--- src/rtl/dcache_assoc_if.sv ---
// dcache_assoc_if: core load/store port and memory-controller port of dcache_assoc.
interface dcache_assoc_if #(
   parameter int ADDRBITS = 32,
   parameter int DATABITS = 32
) ();
   logic [ADDRBITS-1:0] dcache_addr;
   logic [DATABITS-1:0] dcache_datain;
   logic dcache_rdreq;
   logic dcache_wrreq;
   logic [1:0] dcache_wordlen;
   logic dcache_flush;
   logic [DATABITS-1:0] dcache_dataout;
   logic dcache_valid;
   logic dcache_misalign;
   logic dcache_busy;
   logic [ADDRBITS-1:0] mem_addr;
   logic [DATABITS-1:0] mem_in;
   logic mem_rdreq;
   logic mem_wrreq;
   logic [DATABITS-1:0] mem_out;
   logic mem_valid;
   modport slave (
      input dcache_addr, dcache_datain, dcache_rdreq, dcache_wrreq, dcache_wordlen, dcache_flush,
      input mem_out, mem_valid,
      output dcache_dataout, dcache_valid, dcache_misalign, dcache_busy,
      output mem_addr, mem_in, mem_rdreq, mem_wrreq
   );
   modport master (
      output dcache_addr, dcache_datain, dcache_rdreq, dcache_wrreq, dcache_wordlen, dcache_flush,
      output mem_out, mem_valid,
      input dcache_dataout, dcache_valid, dcache_misalign, dcache_busy,
      input mem_addr, mem_in, mem_rdreq, mem_wrreq
   );
endinterface

--- src/rtl/dcache_assoc.sv ---
// dcache_assoc: fully associative write-back, write-allocate data cache with TTL-based
// victim selection, misalignment rejection and whole-cache flush.
module dcache_assoc #(
   parameter int ADDRBITS = 32,
   parameter int DATABITS = 32,
   parameter int LINENUM  = 4,
   parameter int TTLBITS  = 8
) (
   input logic clk,
   input logic reset_n,
   dcache_assoc_if.slave bus_io
);
   localparam int TW = ADDRBITS - 2;
   localparam int IW = $clog2(LINENUM);
   localparam logic [2:0] IDLE = 3'd0, HIT = 3'd1, WB = 3'd2, FILL = 3'd3, RESP = 3'd4, FLUSH = 3'd5;

   logic [2:0] state_q, state_d;
   logic [LINENUM-1:0] valid_q, valid_d, dirty_q, dirty_d;
   logic [TW-1:0] tag_q [LINENUM];
   logic [TW-1:0] tag_d [LINENUM];
   logic [DATABITS-1:0] data_q [LINENUM];
   logic [DATABITS-1:0] data_d [LINENUM];
   logic [TTLBITS-1:0] ttl_q [LINENUM];
   logic [TTLBITS-1:0] ttl_d [LINENUM];
   // victim line during a miss, scan pointer during a flush
   logic [IW-1:0] idx_q, idx_d;
   logic rsp_valid_q, rsp_valid_d, rsp_mis_q, rsp_mis_d;
   logic [DATABITS-1:0] rsp_data_q, rsp_data_d;

   logic [TW-1:0] req_tag;
   logic [1:0] off;
   logic [3:0] be;
   logic [DATABITS-1:0] mask, wdata;
   logic hit, do_acc, rdreq, wrreq;
   logic [IW-1:0] hit_idx, vic_idx, acc;

   assign req_tag = bus_io.dcache_addr[ADDRBITS-1:2];
   assign off = bus_io.dcache_addr[1:0];
   assign be = bus_io.dcache_wordlen == 2'd0 ? 4'b0001 << off :
               bus_io.dcache_wordlen == 2'd1 && !off[0] ? (off[1] ? 4'b1100 : 4'b0011) :
               bus_io.dcache_wordlen == 2'd2 && off == 2'd0 ? 4'b1111 : 4'b0000;
   assign mask = {{8{be[3]}}, {8{be[2]}}, {8{be[1]}}, {8{be[0]}}};
   assign wdata = bus_io.dcache_datain << {off, 3'b000};
   assign acc = state_q == RESP ? idx_q : hit_idx;

   always_comb begin
      hit = 1'b0;
      hit_idx = '0;
      vic_idx = '0;
      for (int i = LINENUM - 1; i >= 0; i--)
         if (valid_q[i] && tag_q[i] == req_tag) begin
            hit = 1'b1;
            hit_idx = IW'(i);
         end
      // oldest line wins, strict compare keeps the lowest index on ties; any invalid line overrides
      for (int i = 1; i < LINENUM; i++)
         if (ttl_q[i] > ttl_q[vic_idx]) vic_idx = IW'(i);
      for (int i = LINENUM - 1; i >= 0; i--)
         if (!valid_q[i]) vic_idx = IW'(i);
   end

   always_comb begin
      state_d = state_q;
      valid_d = valid_q;
      dirty_d = dirty_q;
      tag_d = tag_q;
      data_d = data_q;
      ttl_d = ttl_q;
      idx_d = idx_q;
      rsp_valid_d = 1'b0;
      rsp_mis_d = 1'b0;
      rsp_data_d = '0;
      do_acc = 1'b0;
      case (state_q)
         IDLE:
            if (bus_io.dcache_flush) begin
               state_d = FLUSH;
               idx_d = '0;
            end else if (bus_io.dcache_wrreq || bus_io.dcache_rdreq) begin
               if (be == 4'b0000) begin
                  rsp_valid_d = 1'b1;
                  rsp_mis_d = 1'b1;
                  state_d = HIT;
               end else if (hit) begin
                  do_acc = 1'b1;
                  state_d = HIT;
               end else begin
                  idx_d = vic_idx;
                  state_d = valid_q[vic_idx] && dirty_q[vic_idx] ? WB : FILL;
               end
            end
         HIT: state_d = IDLE;
         WB: if (bus_io.mem_valid) state_d = FILL;
         FILL:
            if (bus_io.mem_valid) begin
               data_d[idx_q] = bus_io.mem_out;
               tag_d[idx_q] = req_tag;
               valid_d[idx_q] = 1'b1;
               dirty_d[idx_q] = 1'b0;
               state_d = RESP;
            end
         RESP: begin
            do_acc = 1'b1;
            state_d = HIT;
         end
         FLUSH:
            if (!(valid_q[idx_q] && dirty_q[idx_q]) || bus_io.mem_valid) begin
               valid_d[idx_q] = 1'b0;
               dirty_d[idx_q] = 1'b0;
               tag_d[idx_q] = '0;
               data_d[idx_q] = '0;
               ttl_d[idx_q] = '0;
               rsp_valid_d = idx_q == IW'(LINENUM - 1);
               state_d = idx_q == IW'(LINENUM - 1) ? HIT : FLUSH;
               idx_d = idx_q + 1'b1;
            end
         default: state_d = IDLE;
      endcase
      if (do_acc) begin
         for (int j = 0; j < LINENUM; j++)
            ttl_d[j] = IW'(j) == acc ? '0 : valid_q[j] && ttl_q[j] != '1 ? ttl_q[j] + 1'b1 : ttl_q[j];
         rsp_valid_d = 1'b1;
         rsp_data_d = bus_io.dcache_wrreq ? '0 : (data_q[acc] & mask) >> {off, 3'b000};
         if (bus_io.dcache_wrreq) begin
            data_d[acc] = (data_q[acc] & ~mask) | (wdata & mask);
            dirty_d[acc] = 1'b1;
         end
      end
   end

   always_ff @(posedge clk or negedge reset_n)
      if (!reset_n) begin
         state_q <= IDLE;
         valid_q <= '0;
         dirty_q <= '0;
         tag_q <= '{default: '0};
         data_q <= '{default: '0};
         ttl_q <= '{default: '0};
         idx_q <= '0;
         rsp_valid_q <= 1'b0;
         rsp_mis_q <= 1'b0;
         rsp_data_q <= '0;
      end else begin
         state_q <= state_d;
         valid_q <= valid_d;
         dirty_q <= dirty_d;
         tag_q <= tag_d;
         data_q <= data_d;
         ttl_q <= ttl_d;
         idx_q <= idx_d;
         rsp_valid_q <= rsp_valid_d;
         rsp_mis_q <= rsp_mis_d;
         rsp_data_q <= rsp_data_d;
      end

   assign rdreq = state_q == FILL;
   assign wrreq = state_q == WB || (state_q == FLUSH && valid_q[idx_q] && dirty_q[idx_q]);
   assign bus_io.mem_rdreq = rdreq;
   assign bus_io.mem_wrreq = wrreq;
   assign bus_io.mem_addr = rdreq ? {req_tag, 2'b00} : wrreq ? {tag_q[idx_q], 2'b00} : '0;
   assign bus_io.mem_in = wrreq ? data_q[idx_q] : '0;
   assign bus_io.dcache_valid = rsp_valid_q;
   assign bus_io.dcache_misalign = rsp_mis_q;
   assign bus_io.dcache_dataout = rsp_data_q;
   assign bus_io.dcache_busy = state_q != IDLE;
endmodule
--- src/flat_wrapper.sv ---
// flat-port wrapper written by rule: the top's interface ports become plain ports
module dcache_assoc_flat 
#(
   parameter int ADDRBITS = 32,
   parameter int DATABITS = 32,
   parameter int LINENUM  = 4,
   parameter int TTLBITS  = 8
)
  (clk, reset_n, bus_io_dcache_addr, bus_io_dcache_datain, bus_io_dcache_rdreq, bus_io_dcache_wrreq, bus_io_dcache_wordlen, bus_io_dcache_flush, bus_io_mem_out, bus_io_mem_valid, bus_io_dcache_dataout, bus_io_dcache_valid, bus_io_dcache_misalign, bus_io_dcache_busy, bus_io_mem_addr, bus_io_mem_in, bus_io_mem_rdreq, bus_io_mem_wrreq);
  dcache_assoc_if #(.ADDRBITS(ADDRBITS), .DATABITS(DATABITS)) bus_io_i ();
  input logic clk;
  input logic reset_n;
  input wire logic [$bits(bus_io_i.dcache_addr)-1:0] bus_io_dcache_addr;
  input wire logic [$bits(bus_io_i.dcache_datain)-1:0] bus_io_dcache_datain;
  input wire logic [$bits(bus_io_i.dcache_rdreq)-1:0] bus_io_dcache_rdreq;
  input wire logic [$bits(bus_io_i.dcache_wrreq)-1:0] bus_io_dcache_wrreq;
  input wire logic [$bits(bus_io_i.dcache_wordlen)-1:0] bus_io_dcache_wordlen;
  input wire logic [$bits(bus_io_i.dcache_flush)-1:0] bus_io_dcache_flush;
  input wire logic [$bits(bus_io_i.mem_out)-1:0] bus_io_mem_out;
  input wire logic [$bits(bus_io_i.mem_valid)-1:0] bus_io_mem_valid;
  output wire logic [$bits(bus_io_i.dcache_dataout)-1:0] bus_io_dcache_dataout;
  output wire logic [$bits(bus_io_i.dcache_valid)-1:0] bus_io_dcache_valid;
  output wire logic [$bits(bus_io_i.dcache_misalign)-1:0] bus_io_dcache_misalign;
  output wire logic [$bits(bus_io_i.dcache_busy)-1:0] bus_io_dcache_busy;
  output wire logic [$bits(bus_io_i.mem_addr)-1:0] bus_io_mem_addr;
  output wire logic [$bits(bus_io_i.mem_in)-1:0] bus_io_mem_in;
  output wire logic [$bits(bus_io_i.mem_rdreq)-1:0] bus_io_mem_rdreq;
  output wire logic [$bits(bus_io_i.mem_wrreq)-1:0] bus_io_mem_wrreq;
  assign bus_io_i.dcache_addr = bus_io_dcache_addr;
  assign bus_io_i.dcache_datain = bus_io_dcache_datain;
  assign bus_io_i.dcache_rdreq = bus_io_dcache_rdreq;
  assign bus_io_i.dcache_wrreq = bus_io_dcache_wrreq;
  assign bus_io_i.dcache_wordlen = bus_io_dcache_wordlen;
  assign bus_io_i.dcache_flush = bus_io_dcache_flush;
  assign bus_io_i.mem_out = bus_io_mem_out;
  assign bus_io_i.mem_valid = bus_io_mem_valid;
  assign bus_io_dcache_dataout = bus_io_i.dcache_dataout;
  assign bus_io_dcache_valid = bus_io_i.dcache_valid;
  assign bus_io_dcache_misalign = bus_io_i.dcache_misalign;
  assign bus_io_dcache_busy = bus_io_i.dcache_busy;
  assign bus_io_mem_addr = bus_io_i.mem_addr;
  assign bus_io_mem_in = bus_io_i.mem_in;
  assign bus_io_mem_rdreq = bus_io_i.mem_rdreq;
  assign bus_io_mem_wrreq = bus_io_i.mem_wrreq;
  dcache_assoc #(.ADDRBITS(ADDRBITS), .DATABITS(DATABITS), .LINENUM(LINENUM), .TTLBITS(TTLBITS)) u_core (.clk(clk), .reset_n(reset_n), .bus_io(bus_io_i));
endmodule
--- config.mk ---
export PLATFORM = asap7
export DESIGN_NAME = dcache_assoc_flat
export DESIGN_NICKNAME = d
export VERILOG_FILES = /design/src/rtl/dcache_assoc_if.sv /design/src/rtl/dcache_assoc.sv /design/src/flat_wrapper.sv
export SDC_FILE = /design/constraint.sdc
export NUM_CORES = 1
export LEC_CHECK = 0
export ABC_CLOCK_PERIOD_IN_PS = 1940
export BUFFER_PORTS_ARGS = -buffer_cell BUFx4_ASAP7_75t_R
export CORE_ASPECT_RATIO = 0.8
export CORE_MARGIN = 1
export CORE_UTILIZATION = 25
export CORNER = TC
export DETAILED_ROUTE_END_ITERATION = 10
export GPL_TIMING_DRIVEN = 0
export PLACE_DENSITY_LB_ADDON = 0.2
export SYNTH_ARGS = -nofsm -noshare
export SYNTH_HDL_FRONTEND = slang
export SYNTH_SLANG_ARGS = --single-unit
--- constraint.sdc ---
# times in ps, capacitances in fF
create_clock -name clk -period 1940 [get_ports clk]
set_clock_uncertainty 10 [all_clocks]
set_input_delay 0 -clock clk [delete_from_list [all_inputs] [get_ports clk]]
set_output_delay 0 -clock clk [all_outputs]
set_load 5 [all_outputs]
==> results of run 1 <==
## per-layer routing
metal	vias to the layer above	part of all wire [%]	track usage, %
M5	0	2.4	1.45
M1	10876	-	-
M7	-	0	0
M4	284	9.6	2.53
M6	0	0	0
M2	18599	42	25.7
M3	2334	46	20.0
## cell usage in the layout, fill, tap and decap left out, drive strengths merged
cell | Yosys | routed
AND3 | 53 | 53
AOI22 | 5 | 5
NOR3 | 4 | 4
TIELO | 1 | 2
OR3 | 51 | 51
INV | 392 | 398
OR4 | 31 | 31
AND2 | 87 | 87
OA211 | 161 | 161
XOR2 | 9 | 9
TIEHI | 1 | 327
XNOR2 | 73 | 73
OA21 | 145 | 145
AOI21 | 21 | 21
OAI22 | 22 | 22
NAND3 | 2 | 2
AOI221 | 1 | 1
NOR2 | 101 | 101
AO211 | 2 | 2
AO222 | 12 | 12
AO21 | 299 | 299
OAI21 | 56 | 56
MAJ | 6 | 6
OR2 | 12 | 12
AO22 | 104 | 104
AO221 | 116 | 116
NAND2 | 255 | 255
DFFASRHQN | 327 | 327
OR5 | 14 | 14
AOI211 | 1 | 1
AO32 | 78 | 78
OA22 | 2 | 2
AND5 | 1 | 1
AND4 | 2 | 2
OA31 | 3 | 3
OA222 | 3 | 3
BUF | 240 | 799
## sequential cells by signal, indices dropped and copies added, names as in the netlist
| register | flops |
|---|---|
| u_core.tag_q | 120 |
| u_core.bus_io.dcache_dataout | 32 |
| u_core.data_q | 128 |
| u_core.ttl_q | 32 |
| u_core.bus_io.dcache_misalign | 1 |
| u_core.bus_io.dcache_valid | 1 |
| u_core.dirty_q | 4 |
| u_core.idx_q | 2 |
| u_core.valid_q | 4 |
| u_core.state_q | 3 |
## per-stage QoR
| step | hold WS (ps) | std cells | util, % | area [um2] |
|---|---|---|---|---|
| 2_1_floorplan | -31.2 | 3020 | - | 359 |
| 3_3_place_gp | 31.6 | 3513 | 28.3 | 387 |
| 3_5_place_dp | -2.20 | 3517 | 28.5 | 389 |
| 4_1_cts | 0.0204 | 3891 | 30.9 | 423 |
| 5_1_grt | 1.53 | 3891 | 30.9 | 423 |
| 6_report | 7.40 | 3891 | 30.9 | 423 |
## final timing paths
| kind | start | endpoint | slack, ps |
|---|---|---|---|
| worst min register to register | u_core.dirty_q[2] | u_core.dirty_q[2] | 52 |
| worst min-delay path | bus_io_mem_out[13] | u_core.data_q[109] | 7 |
| max in group asynchronous | reset_n | u_core.bus_io.dcache_dataout[18] | 1768 |
| min in group asynchronous | reset_n | u_core.tag_q[38] | 10 |
| worst max register to register | u_core.tag_q[49] | u_core.data_q[46] | 1176 |
| worst max-delay path | u_core.tag_q[49] | u_core.data_q[46] | 1176 |
## power breakdown
| part | switching [mW] | internal [mW] | leakage, nW |
|---|---|---|---|
| Clock | 0.0819 | 0.0922 | 13.7 |
| Sequential | 0.0843 | 0.302 | 53.8 |
| Combinational | 0.506 | 0.490 | 244 |
## worst min-delay path: cells and delay by family
family | cells | cell delay, ps
AND/OR/NAND/NOR | 1 | 20
buffers and inverters | 4 | 63
AO/OA/AOI/OAI | 2 | 46
## kinds of logic after synthesis
group / after synthesis / share of synthesized area (%)
AO/OA/AOI/OAI: 1031 / 33.9
flip-flops: 327 / 35.9
XOR/XNOR: 82 / 3.81
other: 2 / 0.0254
AND/OR/NAND/NOR: 613 / 15.9
adder cells (fa/ha/maj): 6 / 0.228
buffers and inverters: 632 / 10.2
## layout make-up
class                      instances  area (um2)  area share (%)
buffer                           240        18.0            4.25
clock buffer                      33        8.47            2.00
clock inverter                     6       0.554           0.131
inverter                         392        17.1            4.06
multi-input combinational       1732         186            43.9
sequential                       327         124            29.3
tap                              306        8.92            2.11
tie                              329        14.4            3.40
timing repair buffer             526        45.6            10.8
==> metrics.md, run 1 <==
| Metric | Value |
|---|---|
| Critical path peak fanout | 10 |
| Final net count | roughly 3700 |
| RSZ-0062 raised after global routing | no |
| Slew Viols, Final | 0 |
| Post-CTS Setup Repair Bufs | 0 |
| Synth area leader | DFFASRHQNx1 |
| Critical Path RT | between 2000 and 2500 ps |
| DRC | 0 |
| Slowest stage delay, CP | 71 ps |
| DRT M2 WL | ~5700 um |
| Post-synth top area share | between 30% and 40% |
| Fill cells | between 6000 and 7000 |
| Tightest Pin Transition | between 200 and 250 ps |
| DR WL/cell | 3.49 um |
| Routed length on M4 | between 1000 and 1500 um |
| PwrDens | 3680 nW/um2 |
| Worst-path cell chain | XNOR2x2 > OR4x1 > OR5x1 > OR5x1 > OR5x1 > OR4x1 > AND2x2 > OR3x1 > OA21x2 > BUFx2 > BUFx2 > INVx1 > AND3x1 > BUFx2 > BUFx2 > BUFx2 > AO21x1 |
| Yosys reg bits | 327 |
| First-pass GRT wire length | approximately 19000 um |
| Hold buffer count at cts | approximately 340 |
| Die Height | approximately 35 um |
| Post-Place Worst Slack | between 1000 and 1500 ps |
| Crit path kind | flop to flop |
| Port Buffer Count | roughly 190 |
| DR WL M3 | roughly 6300 um |
| Vias in the first global route | ~27000 |
| Relative slew slack | about a third |
| Area growth from synthesis to layout | 22.6% |
| TritonCTS clock tree | done |
| Ys Warns | 1 |
| Leakage power | a little over 300 nW |
| Syn avg cell area | around 0.13 um2 |
| H-tree depth | 1 |
| Slowest-stage cell, CP | DFFASRHQNx1 |
| Post-synth cell types | 42 |
| Setup Viol. Count Final | 0 |
| Drt total wl | between 10000 and 15000 um |
| Worst R2R Path Depth | 17 |
| Ys async rst share | 100% |
| Largest net degree at the start of global routing | 79 |
| CTS buffer count | 22 |
| Most common cell in the synthesized netlist | INVx1 |
| Critical path depth in cells | 17 |
| Die Width | 43.5 um |
| DRT iter0 DRCs | 888 |
| Worst hold path type | input port to flop |
| Antenna cells | 0 |
| GRT overflow | 0 |
| CTS clock-pin slew for the worst setup and hold paths | approximately 17 ps |
| Vias per cell | a little over 8 |
| Pre-antenna DRT Iters | 4 |
| Rows | roughly 120 |
| Root Driver | BUFx8 |
| Via Count | between 30000 and 40000 |
| Hold Path Cell Cnt | 7 |
| CP Capture Type | flop |
| Final TNS setup | 0 ps |
| Most used DFF post-synth | DFFASRHQNx1 |
| Ranking of synthesized cells by area | DFFASRHQNx1 36%, AO21x1 7.6%, NAND2x1 6.5%, OA211x2 5.4%, INVx1 5.0% |
| Initial Utilization | approximately 25% |
| CORE AREA | 1370 um2 |
| Dpl hpwl | slightly below 10000 um |
| Commonest cells in the netlist | 392 x INVx1, 327 x DFFASRHQNx1, 298 x AO21x1, 255 x NAND2x1, 232 x BUFx2 |
| Deepest clock path buffer count | 3 |
| Fraction of layout cells with a size suffix above 1 | between 30% and 40% |
| Hold Violations, Final | 0 |
| Max-cap viol count | 0 |
| CTS Sinks | 327 |
| Top delay family on crit path | simple AND/OR/NAND/NOR gates |
| Routed Antenna Nets | 0 |
| DIE AREA | ~1500 um2 |
| Status | completed |
| Peak VDD IR | between 0.0015 and 0.002 V |
| Worst setup margin | about 1200 ps |
| Period minus WS final | ~760 ps |
| Final period utilization | around 39% |
| Peak Freq | between 1000 and 1500 MHz |
| Total power | between 1.5 and 2 mW |
| GPL Wtd Cong | 0.612 |
| Clock insertion delay at the later pin of the skew report | approximately 100 ps |
| Startpoint types | flop |
| Mapped Area | between 300 and 400 um2 |
| Top cell by count, worst path | BUFx2 |
| Worst Path Buf+Inv | 6 |
| WP data arrival | slightly above 800 ps |
| Io pins | between 200 and 250 |
| Register area share after synthesis | a little over a third |
| Mapped Cells | 2693 |
| Global Route Usage Sum | 10.2% |
Power figures use the tool's default switching activity.
==> inputs of run 2 (changes only) <==
Settings changed: ABC_CLOCK_PERIOD_IN_PS 1940 to 618.
Clock period 1940 ps to 618 ps, I/O delays scaled along.
==> run 2 against run 1 <==
  * The flow now finishes with violations (setup timing)
  * Critical endpoint is now u_core.idx_q[0]
  * Die area did not move
  * Fmax rose by 9.8%
  * Critical path depth fell by 1
  * Final cell count rose by 3.4%
  * Hold slack got worse by 1.6 ps
  * Total power rose to 3.3 times the previous value
  * Clock power rose to 3.1 times the previous value
  * Sequential power rose to 3.1 times the previous value
==> metrics.md, run 2 (synthesis results as in run 1) <==
| Metric | Value |
|---|---|
| CTS Sinks | 327 |
| Die Height | roughly 35 um |
| Critical Path Start | u_core.ttl_q[29] |
| Uppermost routed layer | M6 |
| Pre-antenna DRT Iters | 4 |
| Top reg by flops | u_core.data_q |
| Initial Utilization | approximately 25% |
| Reg-to-reg endpoint | u_core.idx_q[0] |
| PwrDens | 11300 nW/um2 |
| Worst setup margin | -77.8 ps |
| Deepest clock path buffer count | 3 |
| Fraction of layout cells with a size suffix above 1 | approximately 41% |
| Commonest non-fill, non-tap cell in the layout | BUFx2 |
| Via Count | 32856 |
| Worst hold path type | input port to flop |
| Drt total wl | approximately 14000 um |
| DRC | 0 |
| Total power | between 5 and 6 mW |
| Critical path peak fanout | 5 |
| Peak VDD IR | around 0.007 V |
| Period minus WS final | a little under 700 ps |
| Hold Path Cell Cnt | 5 |
| Peak Freq | roughly 1400 MHz |
| Leakage power | ~390 nW |
| Status | finished, violations left |
| Routed Antenna Nets | 0 |
| Post-layout util | approximately a third |
| Final net count | roughly 3800 |
| DRT iter0 DRCs | 887 |
| DR WL/cell | 3.51 um |
| DIE AREA | roughly 1500 um2 |
| Max-cap viol count | 0 |
| Relative slew slack | between 20% and 30% |
| Number of flip-flops in the largest register | approximately 130 |
| TritonCTS clock tree | done |
| H-tree depth | 1 |
| Top flop regs | u_core.data_q (128), u_core.tag_q (120) |
| Post-Place Worst Slack | -107 ps |
| Worst R2R Path Depth | 16 |
| Setup Viol. Count Final | about 190 |
| Port Buffer Count | roughly 190 |
| CP Capture Type | flop |
| Largest net degree at the start of global routing | slightly above 100 |
| Hold Violations, Final | 0 |
| Worst hold slack | about 5.8 ps |
| Antenna cells | 0 |
| Rows | roughly 120 |
| Crit path kind | flop to flop |
| Crit path to | u_core.idx_q[0] |
| DRT M2 WL | roughly 5700 um |
| Global Route Usage Sum | 10.4% |
| Design Area, Final | ~450 um2 |
| CTS buffer count | 22 |
| Startpoint types | flop |
| Dpl hpwl | between 9000 and 10000 um |
| Critical Path RT | 698 ps |
| GPL Wtd Cong | between 0.6 and 0.7 |
| Final period utilization | 113% |
| Tightest Pin Transition | 243 ps |
| Failing checks | setup timing |
| WP data arrival | between 700 and 800 ps |
| DR WL M3 | approximately 6400 um |
| Commonest cells after routing, fill and taps aside | 507 x BUFx2, 386 x INVx1, 327 x DFFASRHQNx1, 327 x TIEHIx1, 256 x AO21x1 |
| Io pins | approximately 200 |
| Reg2reg start | u_core.ttl_q[29] |
| First-pass GRT wire length | 19000 um |
| GRT overflow | 0 |
| Vias per cell | slightly above 8 |
| Root Driver | BUFx8 |
| Die Width | ~44 um |
| CORE AREA | 1370 um2 |
| Routed length on M4 | ~1600 um |
| RSZ-0062 raised after global routing | yes |
| Fill cells | around 6800 |
| Slew Viols, Final | 0 |
| CTS clock-pin slew for the worst setup and hold paths | approximately 18 ps |
| FF-to-FF setup slack | -78 ps |
| Area growth from synthesis to layout | 31.2% |
| Vias in the first global route | 27085 |
| Placed inst area | around 390 um2 |
| Clock insertion delay at the later pin of the skew report | approximately 100 ps |
-- run 2: cell count changes in the layout (fill, tap and decap cells not counted), moves of 6 or more --
cell / before / now
NAND2x2: 0 / 24
AO21x2: 1 / 43
NAND2x1: 255 / 232
BUFx6f: 2 / 58
AO21x1: 298 / 256
BUFx3: 3 / 86
AND2x2: 87 / 57
BUFx2: 568 / 507
INVx1: 392 / 386
AND2x4: 0 / 30
BUFx12f: 1 / 56
-- run 2: where the power goes --
group	internal (mW)	switching, mW
Clock	0.287	0.260
Sequential	0.947	0.268
Combinational	1.71	1.65
Total	2.94	2.18
-- run 2: layer usage --
layer	vias to the layer above	GRT usage, %
M1	11142	-
M2	18962	26.2
M3	2471	20.0
M4	279	3.20
M5	2	1.47
M6	0	0
M7	-	0
-- run 2: layout make-up --
class / count / area (um2) / share of cell area (%)
multi-input cells: 1733 / 190 / 42.1
flip-flops and latches: 327 / 124 / 27.4
repair buffers: 664 / 64.4 / 14.2
plain buffers: 233 / 23.9 / 5.27
inverters: 392 / 17.3 / 3.83
tie cells: 329 / 14.4 / 3.18
well taps: 306 / 8.92 / 1.97
clock buffers: 33 / 8.35 / 1.85
clock inverters: 7 / 0.904 / 0.200
-- run 2: repair_timing --
| item | 4_1_cts | 5_1_grt |
|---|---|---|
| pin swaps | 110 | 100 |
| setup endpoints to repair | 199 | 196 |
| setup buffers | 71 | 58 |
| endpoints found under the hold margin | 538 | 0 |
| gates cloned | 14 | 13 |
| hold buffers | 325 | 0 |
| gates resized for setup | 272 | 139 |
-- run 2: worst min-delay path by stage --
stage | start | to | slack (ps)
floorplan | reset_n | u_core.bus_io.dcache_dataout[0] | -31
global placement | bus_io_dcache_addr[13] | u_core.tag_q[41] | 33
detailed placement | reset_n | u_core.tag_q[38] | -3
CTS | bus_io_mem_out[15] | u_core.data_q[47] | 0.05
global route | bus_io_mem_out[31] | u_core.data_q[31] | 2
finish | bus_io_dcache_addr[29] | u_core.tag_q[87] | 6
-- run 2: worst max-delay path, cell delays in order (launching register included) --
cell         delay [ps]
DFFASRHQNx1          76
XOR2x2               35
OR4x1                48
OR5x1                56
OA211x2              47
AO21x2               30
AO222x2              42
OR4x1                41
NAND3x1              30
BUFx6f               29
OA21x2               23
XNOR2x2              34
OR5x1                49
OA22x2               37
OA21x2               32
AO221x1              29
OA211x2              35
-- run 2: through the flow --
stage / TNS (ps) / cells
after floorplan: -110 / 3020
after global placement: -14334 / 3513
after detailed placement: -13550 / 3516
after CTS: -2932 / 3962
after global routing: -5897 / 4024
final: -5529 / 4024
==> inputs of run 3 (changes only) <==
Settings changed: ABC_CLOCK_PERIOD_IN_PS 618 to 595, CORE_UTILIZATION 25 to 40.
Clock period 618 ps to 595 ps, I/O delays scaled along.
==> run 3 against run 2 <==
  * The flow still finishes with violations (setup timing)
  * Critical path depth grew 2
  * Sequential cell count is the same
  * Sequential power rose by 4%
  * Register-to-register slack got worse by 19 ps
  * Clock power shrank 2%
  * Wire length is 11% lower
  * Hold slack got worse by 2.7 ps
  * Sequential share of layout area increased by 0.69 points
  * Via count rose by 0.30%
==> metrics.md, run 3 (synthesis results as in run 1) <==
| Metric | Value |
|---|---|
| Status | finished, violations left |
| Failing checks | setup timing |
| Rows | between 90 and 100 |
| Worst hold path type | input port to flop |
| Slew Viols, Final | 0 |
| CORE AREA | 850 um2 |
| Design Area, Final | approximately 440 um2 |
| CTS Sinks | between 300 and 400 |
| Worst-path cell chain | INVx2 > OAI22x1 > OA211x2 > OA22x2 > BUFx4f > OA21x2 > OA21x2 > OR5x1 > OR4x1 > NAND3x1 > BUFx6f > OA21x2 > XNOR2x2 > OR5x1 > OA22x2 > OA21x2 > AO221x1 > OA211x2 |
| TritonCTS clock tree | done |
| Critical Path RT | just under 700 ps |
| DR WL/cell | about 3.2 um |
| Post-Place Worst Slack | -116 ps |
| Total power | 5.22 mW |
| Setup Viol. Count Final | between 150 and 200 |
| Drt total wl | between 10000 and 15000 um |
| Startpoint types | flop |
| Fraction of layout cells with a size suffix above 1 | about two fifths |
| Routed Antenna Nets | 0 |
| CTS buffer count | 21 |
| Root Driver | BUFx8 |
| Pre-antenna DRT Iters | 5 |
| Die Width | about 35 um |
| GPL Wtd Cong | 0.645 |
| CP Capture Type | flop |
| Vias in the first global route | between 20000 and 30000 |
| Clock insertion delay at the later pin of the skew report | 99 ps |
| First-pass GRT wire length | around 17000 um |
| CTS clock-pin slew for the worst setup and hold paths | roughly 19 ps |
| Crit path kind | flop to flop |
| DP Cell Count | roughly 3500 |
| Slowest stage delay, CP | approximately 80 ps |
| Final net count | 3746 |
| Leakage power | between 300 and 400 nW |
| Top reg by flops | u_core.data_q |
| Worst hold slack | approximately 3.2 ps |
| Final period utilization | 116% |
| Slowest-stage cell, CP | DFFASRHQNx1 |
| Placed inst area | around 390 um2 |
| DIE AREA | approximately 980 um2 |
| Commonest non-fill, non-tap cell in the layout | BUFx2 |
| Largest net degree at the start of global routing | ~110 |
| Commonest cells after routing, fill and taps aside | 469 x BUFx2, 386 x INVx1, 327 x DFFASRHQNx1, 327 x TIEHIx1, 258 x AO21x1 |
| Vias per cell | between 8 and 9 |
| WP data arrival | ~770 ps |
| DRC | 0 |
| Die Height | between 20 and 30 um |
| DRT iter0 DRCs | roughly 1000 |
| Antenna cells | 0 |
| Number of flip-flops in the largest register | around 130 |
| Reg area | 124 um2 |
| RSZ-0062 raised after global routing | yes |
| Tightest Pin Transition | roughly 250 ps |
| Dpl hpwl | 8820 um |
| H-tree depth | 1 |
| Via Count | roughly 33000 |
| Hold Violations, Final | 0 |
| Peak Freq | 1450 MHz |
| Area growth from synthesis to layout | 28.0% |
| Top cell by count, worst path | OA21x2 |
| Worst setup margin | -96.6 ps |
| GRT overflow | 0 |
| Relative slew slack | between 20 and 25% |
| Top flop regs | u_core.data_q (128), u_core.tag_q (120) |
| Critical path peak fanout | 10 |
| Max-cap viol count | 0 |
| Port Buffer Count | 187 |
| Fill cells | roughly 4500 |
| Cell Count, Final, Fillers Out | 3896 |
| Peak VDD IR | about 0.012 V |
| Io pins | just over 200 |
| Deepest clock path buffer count | 3 |
| Global Route Usage Sum | roughly 14% |
| Period minus WS final | ~690 ps |
| Area occupied by multi-input gates | between 150 and 200 um2 |
| Initial Utilization | 40.6% |
| PwrDens | between 10000 and 15000 nW/um2 |
[run 3: cell count changes in the layout (fill, tap and decap cells not counted), sizes merged]
cell   delta
BUF      -64
NAND2     +1
[run 3: power breakdown]
group	internal [mW]	total, mW	leakage (nW)	switching [mW]
Combinational	1.74	3.42	301	1.68
Clock	0.278	0.535	12.8	0.257
Sequential	0.983	1.26	53.8	0.277
[run 3: critical path: cells and delay by family, from the launching register on]
kind | cells | cell delay (ps)
compound gates | 10 | 310
xor+xnor | 1 | 34
buf+inv | 3 | 79
flops | 1 | 80
simple gates | 4 | 163
[run 3: metrics by stage]
| stage | TNS (ps) | utilization (%) |
|---|---|---|
| 2_1_floorplan | -179 | - |
| 3_3_place_gp | -12405 | 45.4 |
| 3_5_place_dp | -12587 | 45.6 |
| 4_1_cts | -5742 | 51.0 |
| 5_1_grt | -8942 | 51.9 |
| 6_report | -7013 | 51.9 |
[run 3: final cells by class]
cell class                 count  area share, %
sequential                   327           28.1
clock inverter                 7          0.205
timing repair buffer         603           13.0
inverter                     392           3.94
multi-input combinational   1734           42.9
tie                          329           3.26
buffer                       234           5.23
tap                          241           1.59
clock buffer                  29           1.75
[run 3: layer usage]
layer	GRT usage [%]	up-vias	share of wire (%)	wire length (um)
M4	5.26	441	17	2160
M5	2.93	27	3.8	469
M2	34.6	17930	33	4110
M6	0.136	2	0.31	39
M1	-	11020	-	-
M7	0.0455	-	0.032	4
M3	28.1	3534	46	5710
[run 3: repair_timing]
action / 4_1_cts / 5_1_grt
cloned: 16 / 8
endpoints found under the hold margin: 612 / 1
pin swaps: 107 / 73
resized for setup: 255 / 87
hold buffers: 289 / 1
setup buffers: 67 / 36
endpoints found under the setup margin: 198 / 197
[run 3: path summary, 6_finish.rpt]
kind | start | to | slack [ps] | cells after the start
hold reg to reg | u_core.dirty_q[0] | u_core.dirty_q[0] | 51 | 1
max in group asynchronous | reset_n | u_core.ttl_q[1] | 369 | 7
setup reg to reg | u_core.ttl_q[29] | u_core.idx_q[0] | -97 | 18
setup / recovery | u_core.ttl_q[29] | u_core.idx_q[0] | -97 | 18
min in group asynchronous | reset_n | u_core.tag_q[32] | 14 | 6
hold / removal | bus_io_dcache_addr[9] | u_core.tag_q[37] | 3 | 6
